**config.mk**
```make
export PLATFORM = asap7
export DESIGN_NAME = fetch_unit
export DESIGN_NICKNAME = d
export VERILOG_FILES = /design/src/rtl/fetch_unit.sv
export SDC_FILE = /design/constraint.sdc
export NUM_CORES = 1
export LEC_CHECK = 0
export BUFFER_PORTS_ARGS = -buffer_cell BUFx2_ASAP7_75t_R
export CAP_MARGIN = 25
export CORE_MARGIN = 2
export CORE_UTILIZATION = 43
export CORNER = BC
export DETAILED_ROUTE_END_ITERATION = 16
export PLACE_DENSITY_LB_ADDON = 0.1
export SLEW_MARGIN = 20
export SYNTH_ARGS = -nofsm -noshare
export SYNTH_HDL_FRONTEND = slang
export SYNTH_SLANG_ARGS = --single-unit
```
**constraint.sdc**
```tcl
# times in ps, capacitances in fF
create_clock -name clk -period 462 [get_ports clk]
set_input_delay 23.1 -clock clk [delete_from_list [all_inputs] [get_ports clk]]
set_output_delay 23.1 -clock clk [all_outputs]
set_load 0.5 [all_outputs]
```
**src/rtl/fetch_unit.sv**
```systemverilog
// Instruction fetch stage: owns the PC, fetches over a req/ack handshake, holds
// the word for decode, and flags a sticky error on memory timeout. Define FETCH_JR_EN for JR support.
module fetch_unit #(
  parameter logic [31:0] RESET_PC = 32'h0000_0000,
  parameter int unsigned TIMEOUT  = 16
) (
  input  logic        clk,
  input  logic        reset,
  output logic        imem_req,
  output logic [31:0] imem_addr,
  input  logic        imem_ack,
  input  logic [31:0] imem_rdata,
  output logic [31:0] instr,
  output logic        instr_valid,
  input  logic        advance,
  input  logic        pcsrc,
  input  logic        jump,
  input  logic [31:0] signimm,
`ifdef FETCH_JR_EN
  input  logic        jr,
  input  logic [31:0] jr_target,
`endif
  output logic [31:0] pc,
  output logic [31:0] pcplus4,
  output logic        fetch_err
);

  localparam int unsigned CW = $clog2(TIMEOUT + 1);

  typedef enum logic [1:0] {FETCH, HOLD, ERR} state_t;

  state_t        state;
  logic [CW-1:0] cnt;
  logic [31:0]   pc_q;
  logic [31:0]   instr_q;
  logic [31:0]   next_pc;
  logic          jr_bad;

  // Outputs are gated by reset so they read as reset values before the first edge.
  assign pc          = reset ? RESET_PC : pc_q;
  assign imem_addr   = pc;
  assign instr       = reset ? '0 : instr_q;
  assign pcplus4     = pc + 32'd4;
  assign imem_req    = (state == FETCH) && !reset;
  assign instr_valid = (state == HOLD)  && !reset;
  assign fetch_err   = (state == ERR)   && !reset;

  always_comb begin
    next_pc = pcplus4;
    jr_bad  = 1'b0;
    if (jump)
      next_pc = {pcplus4[31:28], instr_q[25:0], 2'b00};
    else if (pcsrc)
      next_pc = pcplus4 + (signimm << 2);
`ifdef FETCH_JR_EN
    if (jr) begin
      next_pc = jr_target;
      jr_bad  = |jr_target[1:0];
    end
`endif
  end

  always_ff @(posedge clk) begin
    if (reset) begin
      state   <= FETCH;
      pc_q    <= RESET_PC;
      instr_q <= '0;
      cnt     <= '0;
    end else begin
      case (state)
        FETCH: begin
          if (imem_ack) begin
            instr_q <= imem_rdata;
            cnt     <= '0;
            state   <= HOLD;
          end else begin
            cnt <= cnt + CW'(1);
            if (cnt == CW'(TIMEOUT - 1))
              state <= ERR;
          end
        end
        HOLD: begin
          if (advance) begin
            if (jr_bad) begin
              state <= ERR;
            end else begin
              pc_q  <= next_pc;
              state <= FETCH;
            end
          end
        end
        ERR:     state <= ERR;
        default: state <= FETCH;
      endcase
    end
  end

endmodule

```
After elaboration in Yosys (flattened, before gate mapping). Cells that the tools add are included.

Register bits: 71. Bits in latches: 0. RAM bits: 0. Memory bits (read-only): 0. Input port bits: 70. Output and inout bits: 131. Logic and storage cells: 29. Memories: 0.

Add/subtract/negate cells: 3. $mul: 0. Div/mod/pow operators: 0. Magnitude comparators: 0. Equality and inequality tests: 5. Shifts and indexed selects: 0. Mux-type cells: 9. Bitwise gates (word level): 0. Reduce and logical (&&, ||, !) cells: 8.

Operators by type and width (count): 2-to-1 mux 32 bit (4); adder 32 x 3 -> 32 bit, second input constant (1); adder 32 bit (1); 2-to-1 mux 2 bit (3); case mux 2 bit (3 select lines) (1); AND reduction 2 bit (3); adder 5 x 1 -> 5 bit, second input constant (1); equality test 5 x 4 -> 1 bit, second input constant (1); 2-to-1 mux 5 bit (1); logical AND 1 bit (3); != test 3 x 2 -> 1 bit, second input constant (1); equality test 2 x 1 -> 1 bit, second input constant (1); equality test 2 bit, second input constant (1); logical NOT 2 bit (1); != test 2 bit, second input constant (1); logical NOT 1 bit (1).

Longest topological paths before layout. Gate-level depths: netlist of the first run.

Depth after elaboration: 5. Depth in mapped cells: 21. Gate-level depth less buffers: 15.

Worst setup path after synthesis of the first run. Ideal clock, no wire load.

Kind: input -> register. Start: in reset. End: reg pc_q[15]. Library setup time: 10.1 ps. Arrival: 474.6 ps. Required time: 451.9 ps. Path slack: -22.7 ps. Stages: 20. Path through: BUFx2 -> BUFx2 -> BUFx2 -> BUFx2 -> BUFx2 -> BUFx2 -> NOR2x1 -> FAx1 -> INVx1 -> FAx1 -> INVx1 -> MAJx2 -> MAJx2 -> AOI221x1 -> OA21x2 -> AND3x1 -> XNOR2x2 -> AND4x1 -> AOI211x1 -> OA211x2.

Cells in the longest elaborated chain, start to end: 5.

Ends and longest elaborated chain: start, declared (line 8) `input logic reset,`; 2-to-1 mux 32 bit (line 40) `assign pc = reset ? RESET_PC : pc_q;`; adder 32 x 3 -> 32 bit (line 43) `assign pcplus4 = pc + 32'd4;`; named net pcplus4[3] (line 24) `output logic [31:0] pcplus4,`; adder 32 bit (line 54) `next_pc = pcplus4 + (signimm << 2);`; 2-to-1 mux 32 bit (line 53) `else if (pcsrc)`; 2-to-1 mux 32 bit (line 51) `if (jump)`; end signal, assigned (line 87) `pc_q <= next_pc;`; end, declared (line 34) `logic [31:0] pc_q;`.

The timed path passes the listed nets, and every way through them passes these cells. A chain may end at the register's enable or synchronous reset.

Final worst setup path of the first run.
Start: reg pc_q[11]. End: reg pc_q[28].

Cells in the longest elaborated chain, start to end: 5.

Ends and longest elaborated chain (line): 2-to-1 mux 32 bit (*) (40); adder 32 x 3 -> 32 bit (*) (43); adder 32 bit (54); 2-to-1 mux 32 bit (53); 2-to-1 mux 32 bit (*) (51).

Mark *: on every way between the ends. The rest lies on a longest branch, timed or not.

==> flow_summary.html, run 1 <==
<table>
<tr><th>Metric</th><th>Value</th></tr>
<tr><th colspan="2">Place</th></tr>
<tr><td>Final estimated routing congestion in global placement</td><td>between 0.5 and 0.6</td></tr>
<tr><td>Standard cell area after detailed placement</td><td>between 100 and 150 um2</td></tr>
<tr><td>Port Buffers</td><td>198</td></tr>
<tr><td>Worst setup timing slack at the placement stage</td><td>39.5 ps</td></tr>
<tr><td>Half-perimeter wire length of the detailed placement result</td><td>roughly 2.4 mm</td></tr>
<tr><th colspan="2">Pwr</th></tr>
<tr><td>Total power draw</td><td>0.000667 W</td></tr>
<tr><td>Max VDD drop</td><td>0.00259 V</td></tr>
<tr><td>Clk network pwr share</td><td>26.6%</td></tr>
<tr><td>Power density over the cells</td><td>between 5000 and 6000 nW/um2</td></tr>
<tr><td>Combinational group share of total power</td><td>around a third</td></tr>
<tr><td>Reg power frac</td><td>about two fifths</td></tr>
<tr><td>Pleak</td><td>about 85 nW</td></tr>
<tr><td>Total internal power</td><td>~0.00042 W</td></tr>
<tr><td>Sw Pwr</td><td>around 0.00024 W</td></tr>
<tr><td>Switching power as a share of total power</td><td>between 30 and 40%</td></tr>
<tr><th colspan="2">Yosys</th></tr>
<tr><td>Syn_nets</td><td>about 1,000</td></tr>
<tr><td>Main combinational cell family by area after synthesis</td><td>simple AND/OR/NAND/NOR gates</td></tr>
<tr><td>Warnings from Yosys</td><td>1</td></tr>
<tr><td>Post-synthesis share of cell area spent on and, or, nand and nor gates</td><td>32.1%</td></tr>
<tr><td>Syn Area/Cell</td><td>about 0.12 um2</td></tr>
<tr><td>Register area share after synthesis</td><td>18.8%</td></tr>
<tr><td>Area share of xor/xnor cells in the synthesized design</td><td>8.33%</td></tr>
<tr><td>Distinct cell type count after synthesis</td><td>43</td></tr>
<tr><td>Compound-gate portion of the synthesized area</td><td>between 20 and 30%</td></tr>
<tr><td>Async set-or-reset flop fraction in the synthesized netlist</td><td>0%</td></tr>
<tr><td>Most used flip-flop cell after synthesis</td><td>DFFHQNx1_ASAP7_75t_R</td></tr>
<tr><td>Synthesized instance count</td><td>about 930</td></tr>
<tr><td>Flip-flop and latch count after synthesis</td><td>~70</td></tr>
<tr><td>Cell area after technology mapping</td><td>between 100 and 150 um2</td></tr>
<tr><td>Adder and majority gate portion of the synthesized area</td><td>between 3 and 4%</td></tr>
<tr><th colspan="2">Setup path</th></tr>
<tr><td>Crit path kind</td><td>reg -&gt; reg</td></tr>
<tr><td>CP Data Arrival Time</td><td>between 400 and 500 ps</td></tr>
<tr><td>Category of the worst setup path launch point</td><td>register</td></tr>
<tr><td>Cells traversed along the worst timing path</td><td>OR5x1 -&gt; OR4x1 -&gt; BUFx3 -&gt; OR3x1 -&gt; AND3x1 -&gt; XNOR2x2 -&gt; AND4x2 -&gt; NAND2x1 -&gt; AO21x2 -&gt; AO21x1 -&gt; OA211x2 -&gt; OR3x1</td></tr>
<tr><td>Buf/Inv on CP</td><td>1</td></tr>
<tr><td>Biggest fanout along the worst timing path</td><td>13</td></tr>
<tr><td>Max stage delay cell, worst path</td><td>OR4x1_ASAP7_75t_R</td></tr>
<tr><td>Crit path capture type</td><td>register</td></tr>
<tr><td>Cell class contributing the biggest share of worst-path delay</td><td>simple AND/OR/NAND/NOR gates</td></tr>
<tr><td>Required time at the endpoint of the critical path</td><td>510 ps</td></tr>
<tr><td>Worst path max stage delay</td><td>60 ps</td></tr>
<tr><td>Dominant cell type by count on the critical path</td><td>OR3x1_ASAP7_75t_R</td></tr>
<tr><th colspan="2">Die</th></tr>
<tr><td>Initial standard-cell utilization of the core</td><td>44.1%</td></tr>
<tr><td>Count of standard-cell rows</td><td>just under 60</td></tr>
<tr><td>Top-level I/O count</td><td>between 200 and 250</td></tr>
<tr><td>Die extent in x</td><td>approximately 20 um</td></tr>
<tr><td>Die outline area</td><td>~400 um2</td></tr>
<tr><td>Vert. Die Dim</td><td>roughly 20 um</td></tr>
<tr><td>Core area</td><td>between 200 and 250 um2</td></tr>
<tr><th colspan="2">Drt</th></tr>
<tr><td>Post-detailed-route wirelength per cell</td><td>about 2.5 um</td></tr>
<tr><td>Post-detailed-route via-to-cell ratio</td><td>7.57</td></tr>
<tr><td>Total detailed-routing wirelength</td><td>between 3 and 4 mm</td></tr>
<tr><td>Drt first-iter violations</td><td>between 200 and 250</td></tr>
<tr><td>Count of TritonRoute iterations in the first routing pass</td><td>4</td></tr>
<tr><td>Total number of vias</td><td>approximately 9,200</td></tr>
<tr><td>Post-route DRC violation count</td><td>0</td></tr>
<tr><td>Number of antenna-violating nets in the routed design</td><td>0</td></tr>
<tr><th colspan="2">Clock tree</th></tr>
<tr><td>Clock tree from TritonCTS</td><td>done</td></tr>
<tr><td>Number of buffers on the longest clock path</td><td>2</td></tr>
<tr><td>Clock edge transition at the registers on the reported setup and hold paths</td><td>23 ps</td></tr>
<tr><td>Buffers inserted during post-CTS setup optimization</td><td>0</td></tr>
<tr><td>H-tree levels</td><td>3</td></tr>
<tr><td>Number of clock buffers inserted by TritonCTS</td><td>9</td></tr>
<tr><td>CTS sink count</td><td>around 70</td></tr>
<tr><td>Post-cts gate resize count</td><td>0</td></tr>
<tr><td>Worst skew pair latency</td><td>~50 ps</td></tr>
<tr><td>Clock tree root buffer cell</td><td>BUFx4_ASAP7_75t_R</td></tr>
<tr><th colspan="2">Finish</th></tr>
<tr><td>Ant. Diodes</td><td>0</td></tr>
<tr><td>Area growth from synthesis to layout</td><td>15.5%</td></tr>
<tr><td>Finished layout cell area</td><td>about 130 um2</td></tr>
<tr><td>Sequential cell area</td><td>between 20 and 25 um2</td></tr>
<tr><td>Area taken by multi-input logic gates</td><td>79.4 um2</td></tr>
<tr><td>Final-stage net count</td><td>between 1,000 and 1,500</td></tr>
<tr><td>Share of post-route cells with drive strength above 1</td><td>about half</td></tr>
<tr><td>Filler instances</td><td>approximately 1,400</td></tr>
<tr><th colspan="2">STA</th></tr>
<tr><td>Post-route setup slack</td><td>between 40 and 50 ps</td></tr>
<tr><td>Setup TNS after final layout</td><td>0 ps</td></tr>
<tr><td>Max-slew headroom at the worst pin</td><td>around 28%</td></tr>
<tr><td>Total of endpoints with negative setup slack in the final report</td><td>0</td></tr>
<tr><td>Slew of the pin with the lowest slew margin</td><td>~230 ps</td></tr>
<tr><td>Hold Fails Final Rpt</td><td>0</td></tr>
<tr><td>Shortest clock period the worst path allows after layout</td><td>approximately 420 ps</td></tr>
<tr><td>Slew Limit Fails</td><td>0</td></tr>
<tr><td>Maximum clock frequency</td><td>2380 MHz</td></tr>
<tr><td>Worst hold-check slack</td><td>2.76 ps</td></tr>
<tr><td>Max Clock Skew</td><td>~3.7 ps</td></tr>
<tr><td>Final Cycle Share</td><td>between 90% and 100%</td></tr>
<tr><td>Setup repair after global routing missed its margin</td><td>false</td></tr>
<tr><th colspan="2">Global route</th></tr>
<tr><td>Largest net degree at the start of global routing</td><td>64</td></tr>
<tr><td>Via count of the first global-routing pass</td><td>8,271</td></tr>
<tr><td>Total grt overflow</td><td>0</td></tr>
<tr><td>Overall global routing resource usage</td><td>8.85%</td></tr>
<tr><td>First-pass GRT wire length</td><td>4.61 mm</td></tr>
<tr><th colspan="2">Flow run</th></tr>
<tr><td>Reported max-cap violation count</td><td>0</td></tr>
<tr><th colspan="2">Worst hold path</th></tr>
<tr><td>Classification of the worst-slack hold path</td><td>in -&gt; reg</td></tr>
<tr><th colspan="2">Outcome</th></tr>
<tr><td>Run status</td><td>completed</td></tr>
</table>
metal layers:
metal / global-route usage [%] / vias to the layer above / wire length (um)
M1: - / 3614 / -
M2: 18.2 / 4987 / 1130
M3: 18.4 / 500 / 1530
M4: 3.80 / 120 / 299
M5: 2.44 / 0 / 132
M6: 0 / 0 / 0
M7: 0 / - / 0
state kept, by name, indices dropped and copies added, names as in the netlist:
register and cells:
cnt 5, instr_q 32, pc_q 32, state 2
cell type report:
type	count	share of cell area [%]
Clock inverter	7	1.34
Tap cell	116	2.66
Timing Repair Buffer	252	14.7
Inverter	53	1.82
Clock buffer	9	0.723
Sequential cell	71	16.3
Multi-Input combinational cell	710	62.5
layout by cell type, fill, tap and decap left out, types with 20 or more instances in the layout:
master,n
OA21x2_ASAP7_75t_R,42
DFFHQNx1_ASAP7_75t_R,71
OR4x1_ASAP7_75t_R,20
NOR2x1_ASAP7_75t_R,81
OA211x2_ASAP7_75t_R,58
AO21x1_ASAP7_75t_R,49
AND3x1_ASAP7_75t_R,41
XNOR2x2_ASAP7_75t_R,41
BUFx2_ASAP7_75t_R,240
INVx1_ASAP7_75t_R,53
OAI21x1_ASAP7_75t_R,22
OR3x1_ASAP7_75t_R,48
OR2x2_ASAP7_75t_R,26
MAJx2_ASAP7_75t_R,24
NAND2x1_ASAP7_75t_R,71
AND2x2_ASAP7_75t_R,30
logic make-up (layout without fill, tap and decap cells):
kind of cell,count (synthesis),in the layout
XOR/XNOR,57,57
AND/OR/NAND/NOR,372,372
AO/OA/AOI/OAI,255,255
adder cells (fa/ha/maj),26,26
buffers and inverters,151,321
flip-flops,71,71
worst reg2reg max path: cells and delay by family, from the launching register on:
kind / cells / stage delay [ps]
AND/OR/NAND/NOR: 7 / 219
XOR/XNOR: 1 / 31
AO/OA/AOI/OAI: 3 / 76
buffers and inverters: 1 / 38
flip-flops: 1 / 55
cells in the mapped netlist, types with 3 or more instances:
library cell / instances / area share, %
OAI21x1_ASAP7_75t_R: 22 / 2.3
OR4x1_ASAP7_75t_R: 20 / 1.9
OAI22x1_ASAP7_75t_R: 3 / 0.40
OA22x2_ASAP7_75t_R: 3 / 0.40
AOI211x1_ASAP7_75t_R: 17 / 2.7
OA211x2_ASAP7_75t_R: 58 / 6.1
AOI21x1_ASAP7_75t_R: 18 / 1.9
DFFHQNx1_ASAP7_75t_R: 71 / 19
BUFx2_ASAP7_75t_R: 89 / 5.9
AND2x2_ASAP7_75t_R: 30 / 2.4
OR3x1_ASAP7_75t_R: 48 / 3.8
XOR2x2_ASAP7_75t_R: 14 / 2.0
BUFx6f_ASAP7_75t_R: 3 / 0.40
OR5x1_ASAP7_75t_R: 8 / 0.85
AO22x1_ASAP7_75t_R: 4 / 0.48
AO21x1_ASAP7_75t_R: 49 / 3.9
INVx1_ASAP7_75t_R: 53 / 2.1
NAND3x1_ASAP7_75t_R: 4 / 0.58
XNOR2x2_ASAP7_75t_R: 41 / 6.0
NOR2x1_ASAP7_75t_R: 81 / 6.4
AND4x1_ASAP7_75t_R: 18 / 1.7
AO221x1_ASAP7_75t_R: 4 / 0.53
AOI22x1_ASAP7_75t_R: 3 / 0.40
AND5x1_ASAP7_75t_R: 4 / 0.42
BUFx3_ASAP7_75t_R: 4 / 0.32
AO31x2_ASAP7_75t_R: 7 / 1.5
AO32x1_ASAP7_75t_R: 10 / 1.1
OA21x2_ASAP7_75t_R: 42 / 3.9
OR2x2_ASAP7_75t_R: 26 / 2.1
OA31x2_ASAP7_75t_R: 10 / 2.0
MAJx2_ASAP7_75t_R: 24 / 2.9
NAND2x1_ASAP7_75t_R: 72 / 5.7
NOR3x1_ASAP7_75t_R: 18 / 2.6
AND3x1_ASAP7_75t_R: 41 / 3.3
timing repair:
action | in CTS | in global routing
hold buffers | 33 | 9
endpoints found under the setup margin | 0 | 0
endpoints found under the hold margin | 34 | 9
path summary, 6_finish.rpt:
path / startpoint / endpoint / slack [ps] / cells past startpoint
hold / removal: imem_rdata[4] / instr_q[4] / 3 / 3
setup / recovery: pc_q[11] / pc_q[28] / 42 / 12
setup reg to reg: pc_q[11] / pc_q[28] / 42 / 12
hold reg to reg: pc_q[13] / pc_q[13] / 46 / 1
power by group through the flow:
stage | Sequential [W] | Combinational (W) | Clock (W)
final | 0.000268 | 0.000222 | 0.000177
after global placement | 0.000277 | 0.000214 | 0
after floorplan | 0.000273 | 0.000170 | 0
after detailed placement | 0.000277 | 0.000215 | 0
after global routing | 0.000269 | 0.000232 | 0.000186
after CTS | 0.000268 | 0.000222 | 0.000179
metrics by stage:
stage          utilization [%]  std cells
2_1_floorplan                -        932
3_3_place_gp              48.7       1160
3_5_place_dp              48.7       1160
4_1_cts                   50.7       1209
5_1_grt                   51.0       1218
6_report                  51.0       1218
Power figures use the tool's default switching activity.
==> inputs of run 2 (changes only) <==
CTS_BUF_LIST = BUFx2_ASAP7_75t_R   (was not set)
==> flow_summary.html, run 2 (same netlist as run 1, synthesis figures left out) <==
<table>
<tr><th>Metric</th><th>Value</th></tr>
<tr><th colspan="2">STA</th></tr>
<tr><td>Maximum clock frequency</td><td>2360 MHz (-0.67%)</td></tr>
<tr><td>Max-slew headroom at the worst pin</td><td>28.5% (+0.097 points)</td></tr>
<tr><td>Slew of the pin with the lowest slew margin</td><td>229 ps (-0.309 ps)</td></tr>
<tr><td>Max Clock Skew</td><td>5.41 ps (+1.71 ps)</td></tr>
<tr><td>Final Cycle Share</td><td>91.6% (+0.61 points)</td></tr>
<tr><td>Worst hold-check slack</td><td>7.35 ps (+4.60 ps)</td></tr>
<tr><td>Setup TNS after final layout</td><td>0 ps (unchanged)</td></tr>
<tr><td>Total of endpoints with negative setup slack in the final report</td><td>0 (unchanged)</td></tr>
<tr><td>Shortest clock period the worst path allows after layout</td><td>423 ps (+2.84 ps)</td></tr>
<tr><td>Setup repair after global routing missed its margin</td><td>false</td></tr>
<tr><td>Slew Limit Fails</td><td>0 (unchanged)</td></tr>
<tr><td>Hold Fails Final Rpt</td><td>0 (unchanged)</td></tr>
<tr><td>Post-route setup slack</td><td>38.8 ps (-2.84 ps)</td></tr>
<tr><th colspan="2">Setup path</th></tr>
<tr><td>Category of the worst setup path launch point</td><td>register</td></tr>
<tr><td>Required time at the endpoint of the critical path</td><td>513 ps (+2 ps)</td></tr>
<tr><td>RR Startpoint</td><td>pc_q[11]</td></tr>
<tr><td>Crit path kind</td><td>reg -&gt; reg</td></tr>
<tr><td>FF-to-FF End</td><td>pc_q[28]</td></tr>
<tr><td>R2R setup slack</td><td>39 ps (-3 ps)</td></tr>
<tr><td>CP Data Arrival Time</td><td>474 ps (+5 ps)</td></tr>
<tr><td>Crit path capture type</td><td>register</td></tr>
<tr><td>Logic depth of the worst register-to-register path</td><td>12 (unchanged)</td></tr>
<tr><td>Biggest fanout along the worst timing path</td><td>13 (unchanged)</td></tr>
<tr><th colspan="2">Worst hold path</th></tr>
<tr><td>Classification of the worst-slack hold path</td><td>in -&gt; reg</td></tr>
<tr><td>Endpoint with the worst hold slack</td><td>state[1]</td></tr>
<tr><td>WHS Path Cells</td><td>4 (+1)</td></tr>
<tr><td>Hold wc startpoint</td><td>imem_ack</td></tr>
<tr><th colspan="2">Pwr</th></tr>
<tr><td>Pleak</td><td>86.2 nW (+0.88%)</td></tr>
<tr><td>Reg power frac</td><td>41.0% (+0.9 points)</td></tr>
<tr><td>Power density over the cells</td><td>5080 nW/um2 (-3.2%)</td></tr>
<tr><td>Sw Pwr</td><td>0.000244 W (+0.44%)</td></tr>
<tr><td>Combinational group share of total power</td><td>34.7% (+1.4 points)</td></tr>
<tr><td>Switching power as a share of total power</td><td>37.3% (+0.93 points)</td></tr>
<tr><td>Clk network pwr share</td><td>24.3% (-2.3 points)</td></tr>
<tr><td>Max VDD drop</td><td>0.00252 V (-2.7%)</td></tr>
<tr><td>Total internal power</td><td>0.000409 W (-3.5%)</td></tr>
<tr><th colspan="2">Die</th></tr>
<tr><td>Die extent in x</td><td>20.0 um (unchanged)</td></tr>
<tr><td>Vert. Die Dim</td><td>20.0 um (unchanged)</td></tr>
<tr><td>Top-level I/O count</td><td>201 (unchanged)</td></tr>
<tr><td>Core area</td><td>249 um2 (unchanged)</td></tr>
<tr><td>Initial standard-cell utilization of the core</td><td>44.1% (unchanged)</td></tr>
<tr><td>Die outline area</td><td>400 um2 (unchanged)</td></tr>
<tr><td>Count of standard-cell rows</td><td>58 (unchanged)</td></tr>
<tr><th colspan="2">Clock tree</th></tr>
<tr><td>Buffers inserted during post-CTS setup optimization</td><td>0 (unchanged)</td></tr>
<tr><td>Worst skew pair latency</td><td>53 ps (+2 ps)</td></tr>
<tr><td>Number of buffers on the longest clock path</td><td>2 (unchanged)</td></tr>
<tr><td>Post-cts gate resize count</td><td>0 (unchanged)</td></tr>
<tr><td>Clock tree from TritonCTS</td><td>done</td></tr>
<tr><td>CTS sink count</td><td>71 (unchanged)</td></tr>
<tr><td>Clock edge transition at the registers on the reported setup and hold paths</td><td>37 ps (+14 ps)</td></tr>
<tr><td>Number of clock buffers inserted by TritonCTS</td><td>9 (unchanged)</td></tr>
<tr><td>Clock tree root buffer cell</td><td>BUFx2_ASAP7_75t_R</td></tr>
<tr><td>H-tree levels</td><td>3 (unchanged)</td></tr>
<tr><th colspan="2">Place</th></tr>
<tr><td>Port Buffers</td><td>198 (unchanged)</td></tr>
<tr><td>Total placed cells including tap cells</td><td>1,160 (unchanged)</td></tr>
<tr><td>Half-perimeter wire length of the detailed placement result</td><td>2.42 mm (unchanged)</td></tr>
<tr><td>Worst setup timing slack at the placement stage</td><td>39.5 ps (unchanged)</td></tr>
<tr><td>Final estimated routing congestion in global placement</td><td>0.581 (unchanged)</td></tr>
<tr><td>Standard cell area after detailed placement</td><td>121 um2 (unchanged)</td></tr>
<tr><th colspan="2">Drt</th></tr>
<tr><td>Drt first-iter violations</td><td>251 (+4.6%)</td></tr>
<tr><td>Post-route DRC violation count</td><td>0 (unchanged)</td></tr>
<tr><td>M2 routed wirelength after detailed routing</td><td>1.15 mm (+1.2%)</td></tr>
<tr><td>Post-detailed-route wirelength per cell</td><td>2.51 um (-1.3%)</td></tr>
<tr><td>Total number of vias</td><td>9,281 (+0.65%)</td></tr>
<tr><td>Total detailed-routing wirelength</td><td>3.11 mm (+0.68%)</td></tr>
<tr><td>DR WL M4</td><td>288 um (-3.7%)</td></tr>
<tr><td>Count of TritonRoute iterations in the first routing pass</td><td>4 (unchanged)</td></tr>
<tr><td>Routed wire length on M3</td><td>1.54 mm (+1.0%)</td></tr>
<tr><td>Post-detailed-route via-to-cell ratio</td><td>7.47 (-1.3%)</td></tr>
<tr><td>Number of antenna-violating nets in the routed design</td><td>0 (unchanged)</td></tr>
<tr><th colspan="2">Finish</th></tr>
<tr><td>Share of post-route cells with drive strength above 1</td><td>49.1% (+1.1 points)</td></tr>
<tr><td>Most frequent cells in the layout</td><td>BUFx2_ASAP7_75t_R, NOR2x1_ASAP7_75t_R, NAND2x1_ASAP7_75t_R, DFFHQNx1_ASAP7_75t_R, OA211x2_ASAP7_75t_R</td></tr>
<tr><td>Largest registers ranked by flip-flop count</td><td>instr_q x32, pc_q x32, cnt x5</td></tr>
<tr><td>Area growth from synthesis to layout</td><td>16.9%</td></tr>
<tr><td>Ant. Diodes</td><td>0 (unchanged)</td></tr>
<tr><td>Filler instances</td><td>1,402 (+0.50%)</td></tr>
<tr><td>Finished layout cell area</td><td>129 um2 (+1.2%)</td></tr>
<tr><td>Final std cells w/o fill</td><td>1,242 (+2.0%)</td></tr>
<tr><td>Final-stage net count</td><td>1,193 (+2.1%)</td></tr>
<tr><td>Most frequent standard cell in the layout excluding fill and tap cells</td><td>BUFx2_ASAP7_75t_R</td></tr>
<tr><th colspan="2">Global route</th></tr>
<tr><td>Via count of the first global-routing pass</td><td>8,421 (+1.8%)</td></tr>
<tr><td>Overall global routing resource usage</td><td>8.92% (+0.071 points)</td></tr>
<tr><td>Total grt overflow</td><td>0 (unchanged)</td></tr>
<tr><td>Largest net degree at the start of global routing</td><td>64 (unchanged)</td></tr>
<tr><td>First-pass GRT wire length</td><td>4.65 mm (+0.89%)</td></tr>
<tr><th colspan="2">Outcome</th></tr>
<tr><td>Run status</td><td>completed</td></tr>
<tr><th colspan="2">Flow run</th></tr>
<tr><td>Reported max-cap violation count</td><td>0 (unchanged)</td></tr>
</table>
-- run 2: repair_timing --
item	4_1_cts	5_1_grt
hold buffers	62	4
hold endpoints to repair	34	4
endpoints found under the setup margin	0	0
-- run 2: critical path, stage by stage, from the launching register on --
cell and delay [ps]:
DFFHQNx1_ASAP7_75t_R 58, OR5x1_ASAP7_75t_R 43, OR4x1_ASAP7_75t_R 60, BUFx3_ASAP7_75t_R 32
OR3x1_ASAP7_75t_R 24, AND3x1_ASAP7_75t_R 30, XNOR2x2_ASAP7_75t_R 30, AND4x2_ASAP7_75t_R 33
NAND2x1_ASAP7_75t_R 8, AO21x2_ASAP7_75t_R 24, AO21x1_ASAP7_75t_R 22, OA211x2_ASAP7_75t_R 29
OR3x1_ASAP7_75t_R 20
-- run 2: routing by layer --
| layer | up-vias | track usage [%] | part of all wire, % |
|---|---|---|---|
| M1 | 3662 | - | - |
| M2 | 5026 | 18.3 | 37 |
| M3 | 477 | 18.6 | 50 |
| M4 | 116 | 3.83 | 9.3 |
| M5 | 0 | 2.47 | 4.3 |
| M6 | 0 | 0 | 0 |
| M7 | - | 0 | 0 |
-- run 2: how the worst max path moves through the flow --
stage	from	end	slack [ps]	cells after the start
floorplan	reset	pc_q[15]	4	20
global placement	reset	pc_q[29]	40	13
detailed placement	reset	pc_q[29]	39	13
CTS	pc_q[11]	pc_q[28]	43	12
global route	pc_q[11]	pc_q[28]	29	12
finish	pc_q[11]	pc_q[28]	39	12
-- run 2: area by class of cell --
cell class	instances	area (um2)	share of cell area (%)
well taps	116	3.38	2.63
multi-input cells	710	79.4	61.8
inverters	53	2.32	1.80
clock buffers	9	0.656	0.510
flip-flops and latches	71	20.7	16.1
clock inverters	7	1.71	1.33
repair buffers	276	20.4	15.9
-- run 2: per-stage QoR --
step	power, W	utilization (%)
2_1_floorplan	0.000443	-
3_3_place_gp	0.000491	48.7
3_5_place_dp	0.000492	48.7
4_1_cts	0.000656	51.4
5_1_grt	0.000674	51.6
6_report	0.000653	51.6
-- run 2: power by group through the flow --
stage	Combinational [W]	Clock [W]	Sequential, W
CTS	0.000227	0.000160	0.000268
global route	0.000237	0.000168	0.000270
global placement	0.000214	0	0.000277
floorplan	0.000170	0	0.000273
detailed placement	0.000215	0	0.000277
finish	0.000227	0.000158	0.000268
==> inputs of run 3 (changes only) <==
RECOVER_POWER = 50   (was not set)
==> flow_summary.html, run 3 (same netlist as run 1, synthesis figures left out) <==
<table>
<tr><th>Metric</th><th>Value</th></tr>
<tr><th colspan="2">Clock tree</th></tr>
<tr><td>Clock tree root buffer cell</td><td>BUFx2_ASAP7_75t_R</td></tr>
<tr><td>CTS sink count</td><td>71 (unchanged)</td></tr>
<tr><td>Number of clock buffers inserted by TritonCTS</td><td>9 (unchanged)</td></tr>
<tr><td>Clock tree from TritonCTS</td><td>done</td></tr>
<tr><td>Number of buffers on the longest clock path</td><td>2 (unchanged)</td></tr>
<tr><td>H-tree levels</td><td>3 (unchanged)</td></tr>
<tr><td>Clock edge transition at the registers on the reported setup and hold paths</td><td>37 ps (about the same)</td></tr>
<tr><td>Worst skew pair latency</td><td>53 ps (about the same)</td></tr>
<tr><td>Post-cts gate resize count</td><td>0 (unchanged)</td></tr>
<tr><th colspan="2">Die</th></tr>
<tr><td>Vert. Die Dim</td><td>20.0 um (unchanged)</td></tr>
<tr><td>Top-level I/O count</td><td>201 (unchanged)</td></tr>
<tr><td>Core area</td><td>249 um2 (unchanged)</td></tr>
<tr><td>Die outline area</td><td>400 um2 (unchanged)</td></tr>
<tr><td>Die extent in x</td><td>20.0 um (unchanged)</td></tr>
<tr><td>Initial standard-cell utilization of the core</td><td>44.1% (unchanged)</td></tr>
<tr><td>Count of standard-cell rows</td><td>58 (unchanged)</td></tr>
<tr><th colspan="2">Setup path</th></tr>
<tr><td>Cell class contributing the biggest share of worst-path delay</td><td>simple AND/OR/NAND/NOR gates</td></tr>
<tr><td>RR Startpoint</td><td>pc_q[11]</td></tr>
<tr><td>Required time at the endpoint of the critical path</td><td>513 ps (about the same)</td></tr>
<tr><td>FF-to-FF End</td><td>pc_q[28]</td></tr>
<tr><td>Logic depth of the worst register-to-register path</td><td>12 (unchanged)</td></tr>
<tr><td>Crit path capture type</td><td>register</td></tr>
<tr><td>Max stage delay cell, worst path</td><td>OR4x1_ASAP7_75t_R</td></tr>
<tr><td>Worst path max stage delay</td><td>60 ps (about the same)</td></tr>
<tr><td>CP Data Arrival Time</td><td>474 ps (about the same)</td></tr>
<tr><td>Dominant cell type by count on the critical path</td><td>OR3x1_ASAP7_75t_R</td></tr>
<tr><td>Category of the worst setup path launch point</td><td>register</td></tr>
<tr><td>Biggest fanout along the worst timing path</td><td>13 (unchanged)</td></tr>
<tr><td>R2R setup slack</td><td>39 ps (about the same)</td></tr>
<tr><td>Cells traversed along the worst timing path</td><td>OR5x1 -&gt; OR4x1 -&gt; BUFx3 -&gt; OR3x1 -&gt; AND3x1 -&gt; XNOR2x2 -&gt; AND4x2 -&gt; NAND2x1 -&gt; AO21x2 -&gt; AO21x1 -&gt; OA211x2 -&gt; OR3x1</td></tr>
<tr><td>Endpoint of the worst setup timing path</td><td>pc_q[28]</td></tr>
<tr><td>Crit path kind</td><td>reg -&gt; reg</td></tr>
<tr><td>Worst path depth</td><td>12 (unchanged)</td></tr>
<tr><td>Buf/Inv on CP</td><td>1 (unchanged)</td></tr>
<tr><td>Beginning of the critical path</td><td>pc_q[11]</td></tr>
<tr><th colspan="2">STA</th></tr>
<tr><td>Hold Fails Final Rpt</td><td>0 (unchanged)</td></tr>
<tr><td>Setup TNS after final layout</td><td>0 ps (unchanged)</td></tr>
<tr><td>Slew of the pin with the lowest slew margin</td><td>230 ps (+1.45 ps)</td></tr>
<tr><td>Final Cycle Share</td><td>91.7% (about the same)</td></tr>
<tr><td>Maximum clock frequency</td><td>2360 MHz (about the same)</td></tr>
<tr><td>Max Clock Skew</td><td>5.45 ps (+0.0350 ps)</td></tr>
<tr><td>Slew Limit Fails</td><td>0 (unchanged)</td></tr>
<tr><td>Total of endpoints with negative setup slack in the final report</td><td>0 (unchanged)</td></tr>
<tr><td>Max-slew headroom at the worst pin</td><td>28.1% (-0.45 points)</td></tr>
<tr><td>Setup repair after global routing missed its margin</td><td>false</td></tr>
<tr><td>Shortest clock period the worst path allows after layout</td><td>423 ps (+0.323 ps)</td></tr>
<tr><th colspan="2">Finish</th></tr>
<tr><td>Filler instances</td><td>1,405 (+0.21%)</td></tr>
<tr><td>Largest registers ranked by flip-flop count</td><td>instr_q x32, pc_q x32, cnt x5</td></tr>
<tr><td>Final-stage net count</td><td>1,193 (unchanged)</td></tr>
<tr><td>Most frequent cells in the layout</td><td>BUFx2_ASAP7_75t_R, NOR2x1_ASAP7_75t_R, NAND2x1_ASAP7_75t_R, DFFHQNx1_ASAP7_75t_R, OA211x2_ASAP7_75t_R</td></tr>
<tr><td>Share of post-route cells with drive strength above 1</td><td>49.1% (unchanged)</td></tr>
<tr><td>Ant. Diodes</td><td>0 (unchanged)</td></tr>
<tr><td>Most frequent standard cell in the layout excluding fill and tap cells</td><td>BUFx2_ASAP7_75t_R</td></tr>
<tr><td>Share of the core filled with cells</td><td>51.5% (-0.058 points)</td></tr>
<tr><td>Area growth from synthesis to layout</td><td>16.7%</td></tr>
<tr><th colspan="2">Global route</th></tr>
<tr><td>Via count of the first global-routing pass</td><td>8,421 (unchanged)</td></tr>
<tr><td>Overall global routing resource usage</td><td>8.92% (unchanged)</td></tr>
<tr><td>First-pass GRT wire length</td><td>4.65 mm (unchanged)</td></tr>
<tr><td>Total grt overflow</td><td>0 (unchanged)</td></tr>
<tr><td>Largest net degree at the start of global routing</td><td>64 (unchanged)</td></tr>
<tr><th colspan="2">Place</th></tr>
<tr><td>Final estimated routing congestion in global placement</td><td>0.581 (unchanged)</td></tr>
<tr><td>Half-perimeter wire length of the detailed placement result</td><td>2.42 mm (unchanged)</td></tr>
<tr><td>Port Buffers</td><td>198 (unchanged)</td></tr>
<tr><th colspan="2">Outcome</th></tr>
<tr><td>Run status</td><td>completed</td></tr>
<tr><th colspan="2">Pwr</th></tr>
<tr><td>Reg power frac</td><td>41.0% (about the same)</td></tr>
<tr><td>Power density over the cells</td><td>5090 nW/um2 (+0.13%)</td></tr>
<tr><td>Sw Pwr</td><td>0.000244 W (about the same)</td></tr>
<tr><td>Switching power as a share of total power</td><td>37.3% (about the same)</td></tr>
<tr><td>Pleak</td><td>85.9 nW (-0.34%)</td></tr>
<tr><td>Clk network pwr share</td><td>24.3% (about the same)</td></tr>
<tr><td>Max VDD drop</td><td>0.00252 V (-0.10%)</td></tr>
<tr><td>Combinational group share of total power</td><td>34.7% (about the same)</td></tr>
<tr><td>Total internal power</td><td>0.000409 W (about the same)</td></tr>
<tr><th colspan="2">Drt</th></tr>
<tr><td>Post-detailed-route wirelength per cell</td><td>2.51 um (about the same)</td></tr>
<tr><td>Drt first-iter violations</td><td>261 (+4.0%)</td></tr>
<tr><td>Post-route DRC violation count</td><td>0 (unchanged)</td></tr>
<tr><td>Post-detailed-route via-to-cell ratio</td><td>7.48 (about the same)</td></tr>
<tr><td>Total number of vias</td><td>9,290 (+0.097%)</td></tr>
<tr><td>Number of antenna-violating nets in the routed design</td><td>0 (unchanged)</td></tr>
<tr><td>Count of TritonRoute iterations in the first routing pass</td><td>4 (unchanged)</td></tr>
<tr><td>Total detailed-routing wirelength</td><td>3.11 mm (about the same)</td></tr>
<tr><th colspan="2">Flow run</th></tr>
<tr><td>Reported max-cap violation count</td><td>0 (unchanged)</td></tr>
<tr><th colspan="2">Worst hold path</th></tr>
<tr><td>Classification of the worst-slack hold path</td><td>in -&gt; reg</td></tr>
</table>
run 3: changes by cell type in the layout (fill, tap and decap cells not counted):
cell                previous run  this run
BUFx6f_ASAP7_75t_R             2         1
BUFx2_ASAP7_75t_R            273       279
BUFx3_ASAP7_75t_R             10         5
run 3: worst min-delay path by stage:
| stage | start | endpoint | slack (ps) | cells after the start |
|---|---|---|---|---|
| after CTS | imem_rdata[19] | instr_q[19] | 0.2 | 3 |
| final | imem_ack | state[1] | 7 | 4 |
| after floorplan | imem_rdata[0] | instr_q[0] | 34 | 1 |
| after global placement | pc_q[13] | pc_q[13] | 45 | 1 |
| after detailed placement | pc_q[13] | pc_q[13] | 45 | 1 |
| after global routing | imem_ack | state[1] | 3 | 4 |
run 3: final cells by class:
type                            instances  area, um2  share of cell area [%]
Clock inverter                          7       1.71                    1.33
Clock buffer                            9      0.656                   0.511
Tap cell                              116       3.38                    2.63
Sequential cell                        71       20.7                    16.1
Timing Repair Buffer                  276       20.3                    15.8
Inverter                               53       2.32                    1.80
Multi-Input combinational cell        710       79.4                    61.8
run 3: metrics by stage:
stage	instance area [um2]	setup slack (ps)	power (W)	hold slack, ps	cells
detailed placement	121	39.5	0.000492	45.0	1160
finish	128	38.5	0.000653	7.30	1242
global placement	121	40.3	0.000491	44.9	1160
floorplan	110	4.26	0.000443	34.2	932
global route	128	29.4	0.000674	2.66	1242
CTS	128	42.9	0.000656	0.198	1238
run 3: layer usage:
layer  up-vias  wire length (um)  GRT usage, %
M7           -                 0             0
M3         492              1550          18.6
M5           0               133          2.47
M6           0                 0             0
M4         115               293          3.83
M1        3662                 -             -
M2        5021              1140          18.3
run 3: worst register-to-register path, stage delays in order, from the launching register on:
cell and delay, ps:
DFFHQNx1_ASAP7_75t_R 58, OR5x1_ASAP7_75t_R 44, OR4x1_ASAP7_75t_R 61, BUFx3_ASAP7_75t_R 37
OR3x1_ASAP7_75t_R 25, AND3x1_ASAP7_75t_R 30, XNOR2x2_ASAP7_75t_R 31, AND4x2_ASAP7_75t_R 33
NAND2x1_ASAP7_75t_R 8, AO21x2_ASAP7_75t_R 24, AO21x1_ASAP7_75t_R 23, OA211x2_ASAP7_75t_R 29
OR3x1_ASAP7_75t_R 20
run 3: repair_timing:
action,CTS,global route
setup buffers,0,0
hold buffers,62,4
endpoints found under the hold margin,34,4
run 3: power by group through the flow:
stage / Combinational [W] / Sequential (W) / Clock (W)
2_1_floorplan: 0.000170 / 0.000273 / 0
3_3_place_gp: 0.000214 / 0.000277 / 0
3_5_place_dp: 0.000215 / 0.000277 / 0
4_1_cts: 0.000227 / 0.000268 / 0.000160
5_1_grt: 0.000237 / 0.000270 / 0.000168
6_report: 0.000227 / 0.000268 / 0.000159
